==> config.mk <==
export PLATFORM = asap7
export DESIGN_NAME = fft_stage_sequencer
export DESIGN_NICKNAME = d
export VERILOG_FILES = /design/src/rtl/fft_stage_sequencer.sv
export SDC_FILE = /design/constraint.sdc
export NUM_CORES = 1
export LEC_CHECK = 0
export ABC_AREA = 0
export BUFFER_PORTS_ARGS = -buffer_cell BUFx4_ASAP7_75t_R
export CAP_MARGIN = 20
export CORE_MARGIN = 1
export CORE_UTILIZATION = 31
export CORNER = BC
export DETAILED_ROUTE_END_ITERATION = 10
export PLACE_DENSITY = 0.55
export SYNTH_ARGS = -nofsm -noshare
export SYNTH_HDL_FRONTEND = slang
export SYNTH_SLANG_ARGS = --single-unit
==> constraint.sdc <==
# times in ps, capacitances in fF
create_clock -name clk -period 290 [get_ports clk]
set_clock_uncertainty 20 [all_clocks]
set_input_delay 14.5 -clock clk [delete_from_list [all_inputs] [get_ports clk]]
set_output_delay 14.5 -clock clk [all_outputs]
set_load 5 [all_outputs]
==> src/rtl/fft_stage_sequencer.sv <==
// fft_stage_sequencer: address/control sequencer for an in-place radix-2 DIT FFT.
// Walks LOG2N stages of N/2 butterflies each. For every butterfly it issues the
// operand addresses and twiddle index, then replays the addresses BF_LAT cycles
// later on the write-back port. Each stage ends with a BF_LAT-cycle flush so the
// next stage never reads a location that is still in the butterfly pipeline.
// Optional feature macro: FFT_SEQ_HOLD_EN (when defined, `hold` stalls issue in RUN).
module fft_stage_sequencer #(
  parameter int LOG2N  = 5,
  parameter int BF_LAT = 2
) (
  input  logic                                         clk,
  input  logic                                         clr_n,
  input  logic                                         start,
  input  logic                                         hold,
  output logic                                         busy,
  output logic                                         done,
  output logic [((LOG2N > 1) ? $clog2(LOG2N) : 1)-1:0] stage,
  output logic                                         bf_valid,
  output logic [LOG2N-1:0]                             addr_a,
  output logic [LOG2N-1:0]                             addr_b,
  output logic [LOG2N-2:0]                             tw_idx,
  output logic                                         wr_valid,
  output logic [LOG2N-1:0]                             wr_addr_a,
  output logic [LOG2N-1:0]                             wr_addr_b
);

  // Butterflies per stage, j / twiddle width, stage width, flush counter width.
  localparam int NH = 1 << (LOG2N - 1);
  localparam int JW = LOG2N - 1;
  localparam int SW = (LOG2N > 1) ? $clog2(LOG2N) : 1;
  localparam int FW = $clog2(BF_LAT + 1);

  typedef enum logic [1:0] {
    S_IDLE  = 2'd0,
    S_RUN   = 2'd1,
    S_FLUSH = 2'd2,
    S_DONE  = 2'd3
  } state_t;

  state_t            r_state;
  state_t            w_state_next;
  // r_j is the butterfly issued in this cycle, or the one waiting to issue
  // when this cycle was stalled.
  logic [JW-1:0]     r_j;
  logic [JW-1:0]     w_j_next;
  logic [SW-1:0]     r_stage;
  logic [SW-1:0]     w_stage_next;
  logic [FW-1:0]     r_flush_cnt;
  logic [FW-1:0]     w_flush_cnt_next;
  logic              w_issue_next;
  logic              w_hold_eff;

  // Registered issue-side outputs.
  logic              r_bf_valid;
  logic              r_busy;
  logic              r_done;
  logic [LOG2N-1:0]  r_addr_a;
  logic [LOG2N-1:0]  r_addr_b;
  logic [JW-1:0]     r_tw_idx;

  // Address arithmetic for the butterfly about to be issued.
  logic [JW-1:0]     w_mask;
  logic [JW-1:0]     w_pos;
  logic [JW-1:0]     w_hi;
  logic [SW-1:0]     w_tw_shift;
  logic [LOG2N-1:0]  w_addr_a_next;
  logic [LOG2N-1:0]  w_addr_b_next;
  logic [JW-1:0]     w_tw_next;

  // Delay line taps: index 0 is the issue port, index BF_LAT the write-back port.
  logic [BF_LAT:0]              w_dl_valid;
  logic [BF_LAT:0][LOG2N-1:0]   w_dl_a;
  logic [BF_LAT:0][LOG2N-1:0]   w_dl_b;

`ifdef FFT_SEQ_HOLD_EN
  assign w_hold_eff = hold;
`else
  // Stall feature compiled out: the port remains but never affects issue.
  assign w_hold_eff = hold & 1'b0;
`endif

  // FSM state, butterfly counter, stage index and flush counter.
  always_ff @(posedge clk or negedge clr_n) begin
    if (!clr_n) begin
      r_state     <= S_IDLE;
      r_j         <= '0;
      r_stage     <= '0;
      r_flush_cnt <= '0;
    end else begin
      r_state     <= w_state_next;
      r_j         <= w_j_next;
      r_stage     <= w_stage_next;
      r_flush_cnt <= w_flush_cnt_next;
    end
  end

  // Next-state logic; also decides whether the next cycle issues a butterfly.
  always_comb begin
    w_state_next     = r_state;
    w_j_next         = r_j;
    w_stage_next     = r_stage;
    w_flush_cnt_next = r_flush_cnt;
    w_issue_next     = 1'b0;
    case (r_state)
      S_IDLE: begin
        if (start) begin
          w_state_next = S_RUN;
          w_j_next     = '0;
          w_stage_next = '0;
          w_issue_next = 1'b1;
        end
      end
      S_RUN: begin
        if (r_bf_valid && (r_j == JW'(NH - 1))) begin
          // Last butterfly of the stage just went out: drain the pipeline.
          w_state_next     = S_FLUSH;
          w_flush_cnt_next = FW'(1);
          w_j_next         = '0;
        end else begin
          // Advance only past a butterfly that actually issued; a stalled
          // cycle keeps the pending j.
          if (r_bf_valid) begin
            w_j_next = r_j + JW'(1);
          end
          w_issue_next = !w_hold_eff;
        end
      end
      S_FLUSH: begin
        if (r_flush_cnt == FW'(BF_LAT)) begin
          w_flush_cnt_next = '0;
          if (r_stage == SW'(LOG2N - 1)) begin
            w_state_next = S_DONE;
          end else begin
            w_state_next = S_RUN;
            w_stage_next = r_stage + SW'(1);
            w_j_next     = '0;
            w_issue_next = 1'b1;
          end
        end else begin
          w_flush_cnt_next = r_flush_cnt + FW'(1);
        end
      end
      S_DONE: begin
        w_state_next = S_IDLE;
      end
      default: begin
        w_state_next = S_IDLE;
      end
    endcase
  end

  // Insert a zero at bit `stage` of j to form addr_a; addr_b sets that bit.
  // The twiddle index is the in-group position scaled up to the N/2 grid.
  always_comb begin
    w_mask        = ~({JW{1'b1}} << w_stage_next);
    w_pos         = w_j_next & w_mask;
    w_hi          = w_j_next & ~w_mask;
    w_addr_a_next = {w_hi, 1'b0} | {1'b0, w_pos};
    w_addr_b_next = w_addr_a_next | (LOG2N'(1) << w_stage_next);
    w_tw_shift    = SW'(JW) - w_stage_next;
    w_tw_next     = w_pos << w_tw_shift;
  end

  // Issue-side output registers; addresses hold their value between issues.
  always_ff @(posedge clk or negedge clr_n) begin
    if (!clr_n) begin
      r_bf_valid <= 1'b0;
      r_busy     <= 1'b0;
      r_done     <= 1'b0;
      r_addr_a   <= '0;
      r_addr_b   <= '0;
      r_tw_idx   <= '0;
    end else begin
      r_bf_valid <= w_issue_next;
      r_busy     <= (w_state_next == S_RUN) || (w_state_next == S_FLUSH);
      r_done     <= (w_state_next == S_DONE);
      if (w_issue_next) begin
        r_addr_a <= w_addr_a_next;
        r_addr_b <= w_addr_b_next;
        r_tw_idx <= w_tw_next;
      end
    end
  end

  assign w_dl_valid[0] = r_bf_valid;
  assign w_dl_a[0]     = r_addr_a;
  assign w_dl_b[0]     = r_addr_b;

  // Write-back delay line; shifts every cycle irrespective of state or stall.
  genvar gi;
  generate
    for (gi = 0; gi < BF_LAT; gi++) begin : g_dl
      logic             r_v;
      logic [LOG2N-1:0] r_a;
      logic [LOG2N-1:0] r_b;

      // One pipeline slot of {valid, addr_a, addr_b}.
      always_ff @(posedge clk or negedge clr_n) begin
        if (!clr_n) begin
          r_v <= 1'b0;
          r_a <= '0;
          r_b <= '0;
        end else begin
          r_v <= w_dl_valid[gi];
          r_a <= w_dl_a[gi];
          r_b <= w_dl_b[gi];
        end
      end

      assign w_dl_valid[gi+1] = r_v;
      assign w_dl_a[gi+1]     = r_a;
      assign w_dl_b[gi+1]     = r_b;
    end
  endgenerate

  assign busy      = r_busy;
  assign done      = r_done;
  assign stage     = r_stage;
  assign bf_valid  = r_bf_valid;
  assign addr_a    = r_addr_a;
  assign addr_b    = r_addr_b;
  assign tw_idx    = r_tw_idx;
  assign wr_valid  = w_dl_valid[BF_LAT];
  assign wr_addr_a = w_dl_a[BF_LAT];
  assign wr_addr_b = w_dl_b[BF_LAT];

endmodule

# Word level (Yosys, flattened, before mapping)
# Cells that the tools add are included.
op_classes:
  n_reduce_logical: 5
  magnitude_cmp: 0
  n_eq_ne: 10
  div: 0
  bitwise_logic: 6
  mux: 23
  n_addsub: 4
  shifts: 3
  n_mul: 0
ops:
  columns: ["cell", "count"]
  rows:
  - ["$mux W4", 5]
  - ["$mux W2", 6]
  - ["$pmux W4 S3", 1]
  - ["$eq A2 B2 Y1 const B", 5]
  - ["$mux W3", 3]
  - ["$and A4 B4 Y4", 2]
  - ["$not A4 Y4", 2]
  - ["$pmux W2 S4", 1]
  - ["$pmux W3 S2", 1]
  - ["$or A5 B4 Y5", 1]
  - ["$or A5 B5 Y5", 1]
  - ["$shl A1 B3 Y5 const A", 1]
  - ["$add A4 B1 Y4 const B", 1]
  - ["$eq A2 B1 Y1 const B", 2]
  - ["$eq A4 B4 Y1 const B", 1]
  - ["$mux W1", 4]
  - ["$pmux W2 S2", 1]
  - ["$shl A4 B3 Y4", 1]
  - ["$shl A4 B3 Y4 const A", 1]
  - ["$add A3 B1 Y3 const B", 1]
  - ["$eq A3 B3 Y1 const B", 1]
  - ["$pmux W1 S3", 1]
  - ["$sub A3 B3 Y3 const A", 1]
  - ["$add A2 B1 Y2 const B", 1]
  - ["other kinds (6)", 6]
word_totals:
  regBits: 50
  romBits: 0
  inputBits: 4
  latchBits: 0
  mem_bits_rw: 0
  mem_count: 0

# Longest topological paths before layout
# Gate-level depths: netlist of the first run.
logic_depth:
  depth_word: 10
  depth_mapped: 10
  ltp_nobuf: 8

# Worst setup path before layout of the first run
# Ideal clock, no wire load.
synth_timing:
  path_type: "reg2reg"
  startpoint: "reg r_state[1]"
  endpoint: "reg r_addr_b[3] (netlist: addr_b[3])"
  setup_time_ps: 5.4
  setup_slack_ps: 37.3
  period_less_slack_ps: 252.7
  stages_incl_launch_ff: 9
  arrival_time_ps: 227.4
  required_ps: 264.6
  path_cell_list: "DFFASRHQNx1 > OR5x1 > BUFx3 > OA211x2 > AOI21x1 > INVx4 > AO21x1 > OA211x2 > AO21x2"
synth_lines:
  columns: ["element", "line_no", "text"]
  rows:
  - ["from (decl)", "40", "state_t r_state;"]
  - ["from (signal assigned)", "90", "r_state <= w_state_next;"]
  - ["$eq A2 B2 Y1 or $logic_not A2 Y1 (tied branches)", "104", "case (r_state)"]
  - ["$pmux W3 S2 (*)", "104", null]
  - ["$shl A4 B3 Y4 (*)", "155", "w_mask = ~({JW{1'b1}} << w_stage_next);"]
  - ["$not A4 Y4 (*)", "155", null]
  - ["via w_mask[3]", "62", "logic [JW-1:0] w_mask;"]
  - ["$and A4 B4 Y4 (*)", "156", "w_pos = w_j_next & w_mask;"]
  - ["$or A5 B4 Y5 (*)", "158", "w_addr_a_next = {w_hi, 1'b0} | {1'b0, w_pos};"]
  - ["$or A5 B5 Y5 (*)", "159", "w_addr_b_next = w_addr_a_next | (LOG2N'(1) << w_stage_next);"]
  - ["to (signal assigned)", "179", "r_addr_b <= w_addr_b_next;"]
  - ["to (decl)", "58", "logic [LOG2N-1:0] r_addr_b;"]
# Mark *: on every way through the listed nets, which the timed path passes. The rest lies on a longest branch.
# A chain may end at the register's enable or synchronous reset.

# Final worst setup path of the first run
layout_timing:
  startpoint: "reg r_state[0]"
  endpoint: "reg r_addr_b[0] (netlist: addr_b[0])"
layout_via:
  elab_chain_cells: 7
layout_rtl:
  columns: ["element", "line_no"]
  rows:
  - ["$eq A2 B2 Y1 or $logic_not A2 Y1 (tied branches)", "104"]
  - ["$pmux W3 S2", "104"]
  - ["$shl A4 B3 Y4", "155"]
  - ["$not A4 Y4", "155"]
  - ["$and A4 B4 Y4", "156"]
  - ["$or A5 B4 Y5", "158"]
  - ["$or A5 B5 Y5", "159"]
# Several ways; a longest one is shown, not always the timed one.

==> flow_summary.ini, run 1 <==
[floorplanning]
core_area_sq_um = 102.5
pin_count = 35
die_w_microns = 12.32
die_h_microns = 12.32
start_util = 0.3223
die_area_sq_um = 151.9
num_rows = 37

[routing]
routedWlPerCell_microns = 1.477
totalWireLength_microns = 554
drc = 0
antenna_left = 0
dr.pass1.iters = 3
viasPerCell = 5.573
vias = 2090
drtIter0Drc = 70

[finish]
drive_gt1_frac = 0.3189
multi_input_area_sq_um = 10.70
final_cell_mix = 50 x DFFASRHQNx1, 50 x TIEHIx1, 44 x INVx1
diodes = 0
layout.nets = 304
post-route-util = 0.4030
register_area_sq_um = 18.95
nFillCells = 560
syn_to_final_growth_pct = 25.02

[global_routing]
grt_usage = 0.04697
overflow = 0
grt_start_max_net_pins = 51
grt_pass1_vias = 1914
grt_pass1_wl_microns = 930

[worst_setup_path]
setup.worst_path.end_class = register
r2r_cells = 8
crit_path_max_fanout = 11
crit_type = register to register
r2r-start = r_state[0]
required_ps = 300
cp-start-kind = register
rrSetupSlack_ps = 15
crit_arrival_ps = 285
r2r_end = addr_b[0]

[sta]
finalCritPeriodShare = 0.9485
worst_slew_pin_slew_ps = 172.8
slew_violations = 0
setup_viol_count_final = 0
fmax_ghz = 3.636
hold_viol = 0
rsz0062_at_grt = false
final.min_clock_period_ps = 275.1
setup_tns_ps = 0
relSlewSlack = 0.4599

[placement]
hpwl_microns = 411.7
gp_congestion = 0.5101
portBuffers = 33

[synthesis]
synth_top_area_cell = DFFASRHQNx1
ys_seq_elements = 50
syn_area_sq_um = 33.04
synth_top_flop_cell = DFFASRHQNx1
seq_area_frac_synth = 0.5737
yosysWarnings = 1
syn_avg_cell_area_sq_um = 0.1581
ys_types = 38
synth_area_leaders = DFFASRHQNx1 57%, INVx1 5.8%, NAND2x1 2.9%
async_reset_ff_frac = 1.000
netlist.area_leader.share = 0.5737
netlist_instances = 209

[cts]
clockBufferDepth = 2
cts_resized = 0
clk_latency_ps = 42
cts_hold_buf = 5
clk_pin_slew_worst_paths_ps = 32
cts_inserted_buffers = 5
htree_levels = 2
cts_setup_buffers = 0
cts.sinks = 50
cts_tree = done
root_buffer = BUFx2

[run_status]
status = complete, no violations

[min_path]
min-delay-path-class = input pin to asynchronous set/reset pin

[pwr]
max-vdd-ir-drop_mv = 8.398
p_total_uw = 1212
p_leak_uw = 0.02004
power_density_nw_per_um2 = 29340

[run]
drv_cap = 0
cell type report:
cell class | instances | share of cell area
Sequential cell | 50 | 0.4589
Multi-Input combinational cell | 99 | 0.2591
Timing Repair Buffer | 43 | 0.1006
Inverter | 51 | 0.05965
Tie cell | 50 | 0.05295
Tap cell | 74 | 0.05224
Clock buffer | 6 | 0.01306
Clock inverter | 2 | 0.003530
sequential cells by signal, summed over array words and instances, names as in the netlist, 2 cells and up:
name         count
addr_a           5
addr_b           5
g_dl.r_a         5
g_dl.r_b         5
r_flush_cnt      2
r_j              4
r_state          2
stage            3
tw_idx           4
wr_addr_a        5
wr_addr_b        5
worst max-delay path by stage:
stage          slack (ps)  depth (start not counted)        from         to
4_1_cts                16                          8  r_state[0]  addr_b[0]
5_1_grt                 6                          8  r_state[0]  addr_b[0]
2_1_floorplan          37                          8  r_state[1]  addr_b[3]
6_report               15                          8  r_state[0]  addr_b[0]
3_5_place_dp           21                          7  r_state[0]  tw_idx[1]
3_3_place_gp           23                          7  r_state[0]  tw_idx[1]
cell families after synthesis:
logic type      after synthesis  share of synthesized area
xor+xnor                      1                   0.004854
flops                        50                     0.5737
simple gates                 52                     0.1536
other cells                   1                   0.001324
compound gates               46                     0.1655
buf+inv                      59                     0.1011
cell usage after synthesis (all sizes together) (2+ instances only):
| cell type | number |
|---|---|
| NOR2 | 4 |
| OA21 | 9 |
| BUF | 8 |
| AO32 | 8 |
| OAI21 | 2 |
| DFFASRHQN | 50 |
| AOI21 | 5 |
| AND3 | 7 |
| AOI22 | 2 |
| AO21 | 7 |
| OR2 | 9 |
| NAND3 | 2 |
| OR3 | 6 |
| AO22 | 3 |
| INV | 51 |
| OR5 | 2 |
| AND2 | 9 |
| AO221 | 2 |
| NAND2 | 11 |
| OA211 | 5 |
stage by stage:
stage / setup slack, ps / instance area [sq um] / std cells / hold slack (ps)
after floorplan: 37.30 / 35.18 / 258 / -22.40
after global placement: 22.59 / 40.18 / 361 / 10.91
after detailed placement: 20.73 / 40.18 / 361 / 11.05
after CTS: 16.23 / 41.23 / 374 / 8.607
after global routing: 5.529 / 41.31 / 375 / 7.432
final: 14.95 / 41.31 / 375 / 10.76
routing by layer:
| metal | vias up | wire length [microns] | global-route usage |
|---|---|---|---|
| M7 | - | 0 | 0 |
| M2 | 1159 | 219 | 0.1101 |
| M4 | 21 | 49 | 0.01746 |
| M3 | 107 | 270 | 0.09191 |
| M1 | 803 | - | - |
| M5 | 0 | 14 | 0.01148 |
| M6 | 0 | 0 | 0 |
worst max-delay path, stage by stage, from the launching register on:
cell	delay, ps
DFFASRHQNx1	63
BUFx3	26
AND2x2	22
AO32x1	25
OR2x2	22
NAND3x2	23
BUFx3	25
OR3x1	14
OA21x2	16
power breakdown:
| part | switching (uW) | internal [uW] | leakage [uW] | total, uW |
|---|---|---|---|---|
| Sequential | 49.6 | 398 | 0.00580 | 447 |
| Clock | 82.7 | 43.3 | 0.000468 | 126 |
| Combinational | 348 | 291 | 0.0138 | 638 |
Power figures use the tool's default switching activity.
==> run 2, diff against run 1 <==
- BUFFER_PORTS_ARGS: -buffer_cell BUFx4_ASAP7_75t_R -> not set
- DONT_BUFFER_PORTS: not set -> 1
- PLACE_DENSITY: 0.55 -> 0.52
==> flow_summary.ini, run 2 (same netlist as run 1, synthesis figures left out) <==
[sta]
worst_slew_pin_slew_ps = 163.7
setup_tns_ps = 0
rsz0062_at_grt = false
hold_viol = 0
relSlewSlack = 0.4884
setup_viol_count_final = 0
final.min_clock_period_ps = 274.7
finalCritPeriodShare = 0.9473
fmax_ghz = 3.640
slew_violations = 0

[global_routing]
overflow = 0
grt_pass1_wl_microns = 890
grt_usage = 0.04711
grt_start_max_net_pins = 46
grt_pass1_vias = 1763

[placement]
hpwl_microns = 401.4
gp_congestion = 0.5113
portBuffers = 0
place_area_sq_um = 36.96

[cts]
cts_tree = done
cts.sinks = 50
clk_latency_ps = 42
clockBufferDepth = 2
htree_levels = 2
cts_setup_buffers = 0
cts_inserted_buffers = 5
root_buffer = BUFx2
clk_pin_slew_worst_paths_ps = 32

[floorplanning]
die_w_microns = 12.32
start_util = 0.3223
die_area_sq_um = 151.9
pin_count = 35
die_h_microns = 12.32
num_rows = 37
core_area_sq_um = 102.5

[finish]
drive_gt1_frac = 0.2518
multi_input_area_sq_um = 10.70
nFillCells = 503
layout.nets = 278
diodes = 0
syn_to_final_growth_pct = 16.15
register_area_sq_um = 18.95
design_area_sq_um = 38.37
final_cell_mix = 50 x DFFASRHQNx1, 50 x TIEHIx1, 44 x INVx1

[worst_setup_path]
required_ps = 310
crit_type = register to register
crit_path_max_fanout = 7
setup.worst_path.end_class = register
crit_arrival_ps = 295
cp-start-kind = register

[routing]
dr.pass1.iters = 4
routedWlPerCell_microns = 1.626
wl_m4_microns = 55
drc = 0
viasPerCell = 5.736
vias = 1996
drtIter0Drc = 55
wl_m2_microns = 221
totalWireLength_microns = 566
wl_m3_microns = 272
antenna_left = 0

[pwr]
power_density_nw_per_um2 = 28920
max-vdd-ir-drop_mv = 7.804
p_leak_uw = 0.01721

[min_path]
min-delay-path-class = input pin to register

[run]
drv_cap = 0

[run_status]
status = complete, no violations
[run 2: cell count changes in the layout (fill, tap and decap cells not counted)]
cell and delta:
BUFx4 -33, BUFx2 +6, INVx3 -2, INVx4 +2, BUFx6f +1, BUFx8 -1
[run 2: power breakdown]
part           internal, uW  total, uW  switching [uW]
Combinational           215        550             336
Clock                  28.5        112            83.9
Sequential              398        447            49.2
Total                   641       1110             469
[run 2: final cells by class]
cell class	instances	area share
Clock inverter	2	0.004559
Sequential cell	50	0.4939
Clock buffer	5	0.009498
Multi-Input combinational cell	99	0.2789
Timing Repair Buffer	17	0.03571
Inverter	51	0.06421
Tie cell	50	0.05699
Tap cell	74	0.05623
[run 2: metal layers]
metal	share of wire	up-vias	GRT usage
M6	0	0	0
M1	-	750	-
M5	0.028	0	0.01285
M2	0.39	1134	0.1050
M4	0.097	20	0.02327
M7	0	-	0
M3	0.48	92	0.09130
[run 2: repair_timing]
item / 4_1_cts / 5_1_grt
resized for setup: 0 / 0
hold buffers: 11 / 1
endpoints found under the hold margin: 62 / 4
setup endpoints to repair: 0 / 0
[run 2: path summary, 6_finish.rpt]
path / from / end / slack, ps / cells after the start
worst min register to register: g_dl[0].r_a[4] / wr_addr_a[4] / 11 / 1
max in group asynchronous: clr_n / g_dl[0].r_a[3] / 166 / 7
worst max register to register: r_flush_cnt[0] / addr_b[3] / 15 / 8
min in group asynchronous: clr_n / wr_addr_b[4] / 14 / 7
worst max-delay path: r_flush_cnt[0] / addr_b[3] / 15 / 8
worst min-delay path: start / busy / 7 / 6
[run 2: through the flow]
step                        util  cells  hold WS, ps  power, uW  setup slack, ps
after floorplan                -    258       -22.40      964.0            37.30
after global placement    0.3606    329       -21.16      996.0            21.14
after detailed placement  0.3606    329       -21.05      998.8            20.27
after CTS                 0.3737    347        1.303       1120            17.21
after global routing      0.3744    348        4.824       1154            9.370
final                     0.3744    348        7.073       1110            15.29
[run 2: critical path: stages (launching register included)]
cell	delay, ps
DFFASRHQNx1	52
INVx2	13
OR5x1	50
OA211x2	31
AOI21x1	28
INVx4	12
AO21x1	21
OA211x2	23
AO21x2	18
==> run 3, diff against run 2 <==
- PLACE_DENSITY: 0.52 -> 0.5
==> flow_summary.ini, run 3 (same netlist as run 1, synthesis figures left out) <==
[worst_setup_path]
r2r-start = r_flush_cnt[0]
critPathSlowestCell = DFFASRHQNx1
crit_path_max_fanout = 7
crit_arrival_ps = 296
rrSetupSlack_ps = 16
path_depth = 8
r2r_cells = 8
cpLargestDelayFamily = compound AO/OA/AOI/OAI gates
cp-start-kind = register
setup.worst_path.end_class = register
path_common_cell = OA211x2
path_cells = INVx2 > OR5x1 > OA211x2 > AOI21x1 > INVx4 > AO21x1 > OA211x2 > AO21x2
r2r_end = addr_b[3]
crit_type = register to register
required_ps = 311
cp_slowest_stage_delay_ps = 53
crit_buf_inv = 2

[placement]
gp_congestion = 0.5086
hpwl_microns = 408.2
portBuffers = 0
dp.cells = 329
place_area_sq_um = 36.90

[floorplanning]
die_area_sq_um = 151.9
start_util = 0.3223
die_h_microns = 12.32
num_rows = 37
die_w_microns = 12.32
core_area_sq_um = 102.5
pin_count = 35

[cts]
clk_pin_slew_worst_paths_ps = 35
cts_setup_buffers = 0
clockBufferDepth = 2
htree_levels = 2
cts.sinks = 50
cts_hold_buf = 7
clk_latency_ps = 43
root_buffer = BUFx2
cts_resized = 0
cts_inserted_buffers = 5
cts_tree = done

[run_status]
status = complete, no violations

[routing]
drc = 0
wl_m4_microns = 60
dr.pass1.iters = 4
totalWireLength_microns = 563
antenna_left = 0
vias = 1962
wl_m2_microns = 209
wl_m3_microns = 273
routedWlPerCell_microns = 1.632
viasPerCell = 5.687
drtIter0Drc = 59

[finish]
diodes = 0
final_cell_mix = 50 x DFFASRHQNx1, 50 x TIEHIx1, 44 x INVx1
drive_gt1_frac = 0.2435
layout.cells.non_filler = 345
post-route-util = 0.3734
design_area_sq_um = 38.27
nFillCells = 528
syn_to_final_growth_pct = 15.84
register_area_sq_um = 18.95
layout.nets = 274
multi_input_area_sq_um = 10.70

[pwr]
power_density_nw_per_um2 = 29620
p_leak_uw = 0.01720
max-vdd-ir-drop_mv = 8.044

[min_path]
min-delay-path-class = input pin to register
min_path_cells = 6
min-delay-start = start
hold_end = busy

[sta]
setup_viol_count_final = 0
hold_viol = 0
setup_tns_ps = 0
final.min_clock_period_ps = 274.5
finalCritPeriodShare = 0.9464
relSlewSlack = 0.4783
holdWs_ps = 4.254
worst_slew_pin_slew_ps = 167.0
rsz0062_at_grt = false
fmax_ghz = 3.643
slew_violations = 0

[global_routing]
grt_start_max_net_pins = 51
grt_usage = 0.04742
overflow = 0
grt_pass1_vias = 1757
grt_pass1_wl_microns = 904

[run]
drv_cap = 0
[run 3: layout make-up]
type | count | share of cell area
inverter | 51 | 0.06438
timing repair buffer | 13 | 0.02667
multi-input combinational | 99 | 0.2796
clock buffer | 6 | 0.01562
tap | 74 | 0.05638
clock inverter | 2 | 0.004952
tie | 50 | 0.05714
sequential | 50 | 0.4952
[run 3: power breakdown]
| part | leakage (uW) | switching (uW) | total, uW | internal [uW] |
|---|---|---|---|---|
| clock | 0.000593 | 88.5 | 141 | 53.0 |
| sequential | 0.00580 | 49.6 | 447 | 398 |
| combinational | 0.0108 | 335 | 545 | 210 |
| total | 0.0172 | 473 | 1130 | 661 |
[run 3: worst max-delay path by stage]
stage	from	end
after floorplan	r_state[1]	addr_b[3]
after global placement	r_flush_cnt[0]	tw_idx[1]
after detailed placement	r_flush_cnt[0]	tw_idx[1]
after CTS	r_flush_cnt[0]	tw_idx[1]
after global routing	r_state[0]	tw_idx[1]
final	r_flush_cnt[0]	addr_b[3]
[run 3: per-layer routing]
| layer | share of wire | vias to the layer above | GRT usage |
|---|---|---|---|
| M1 | - | 743 | - |
| M2 | 0.37 | 1110 | 0.1023 |
| M3 | 0.48 | 90 | 0.09048 |
| M4 | 0.11 | 19 | 0.02671 |
| M5 | 0.034 | 0 | 0.01504 |
| M6 | 0 | 0 | 0 |
| M7 | 0 | - | 0 |
[run 3: worst reg2reg max path: cells and delay by family, from the launching register on]
kind	cells	stage delay, ps
simple gates	1	50
buf+inv	2	27
compound gates	5	122
flops	1	53
[run 3: metrics by stage]
step	total power, uW	setup slack [ps]
after floorplan	964.0	37.30
final	1134	15.53
after detailed placement	995.8	20.81
after global routing	1179	5.810
after CTS	1146	14.00
after global placement	992.9	22.28
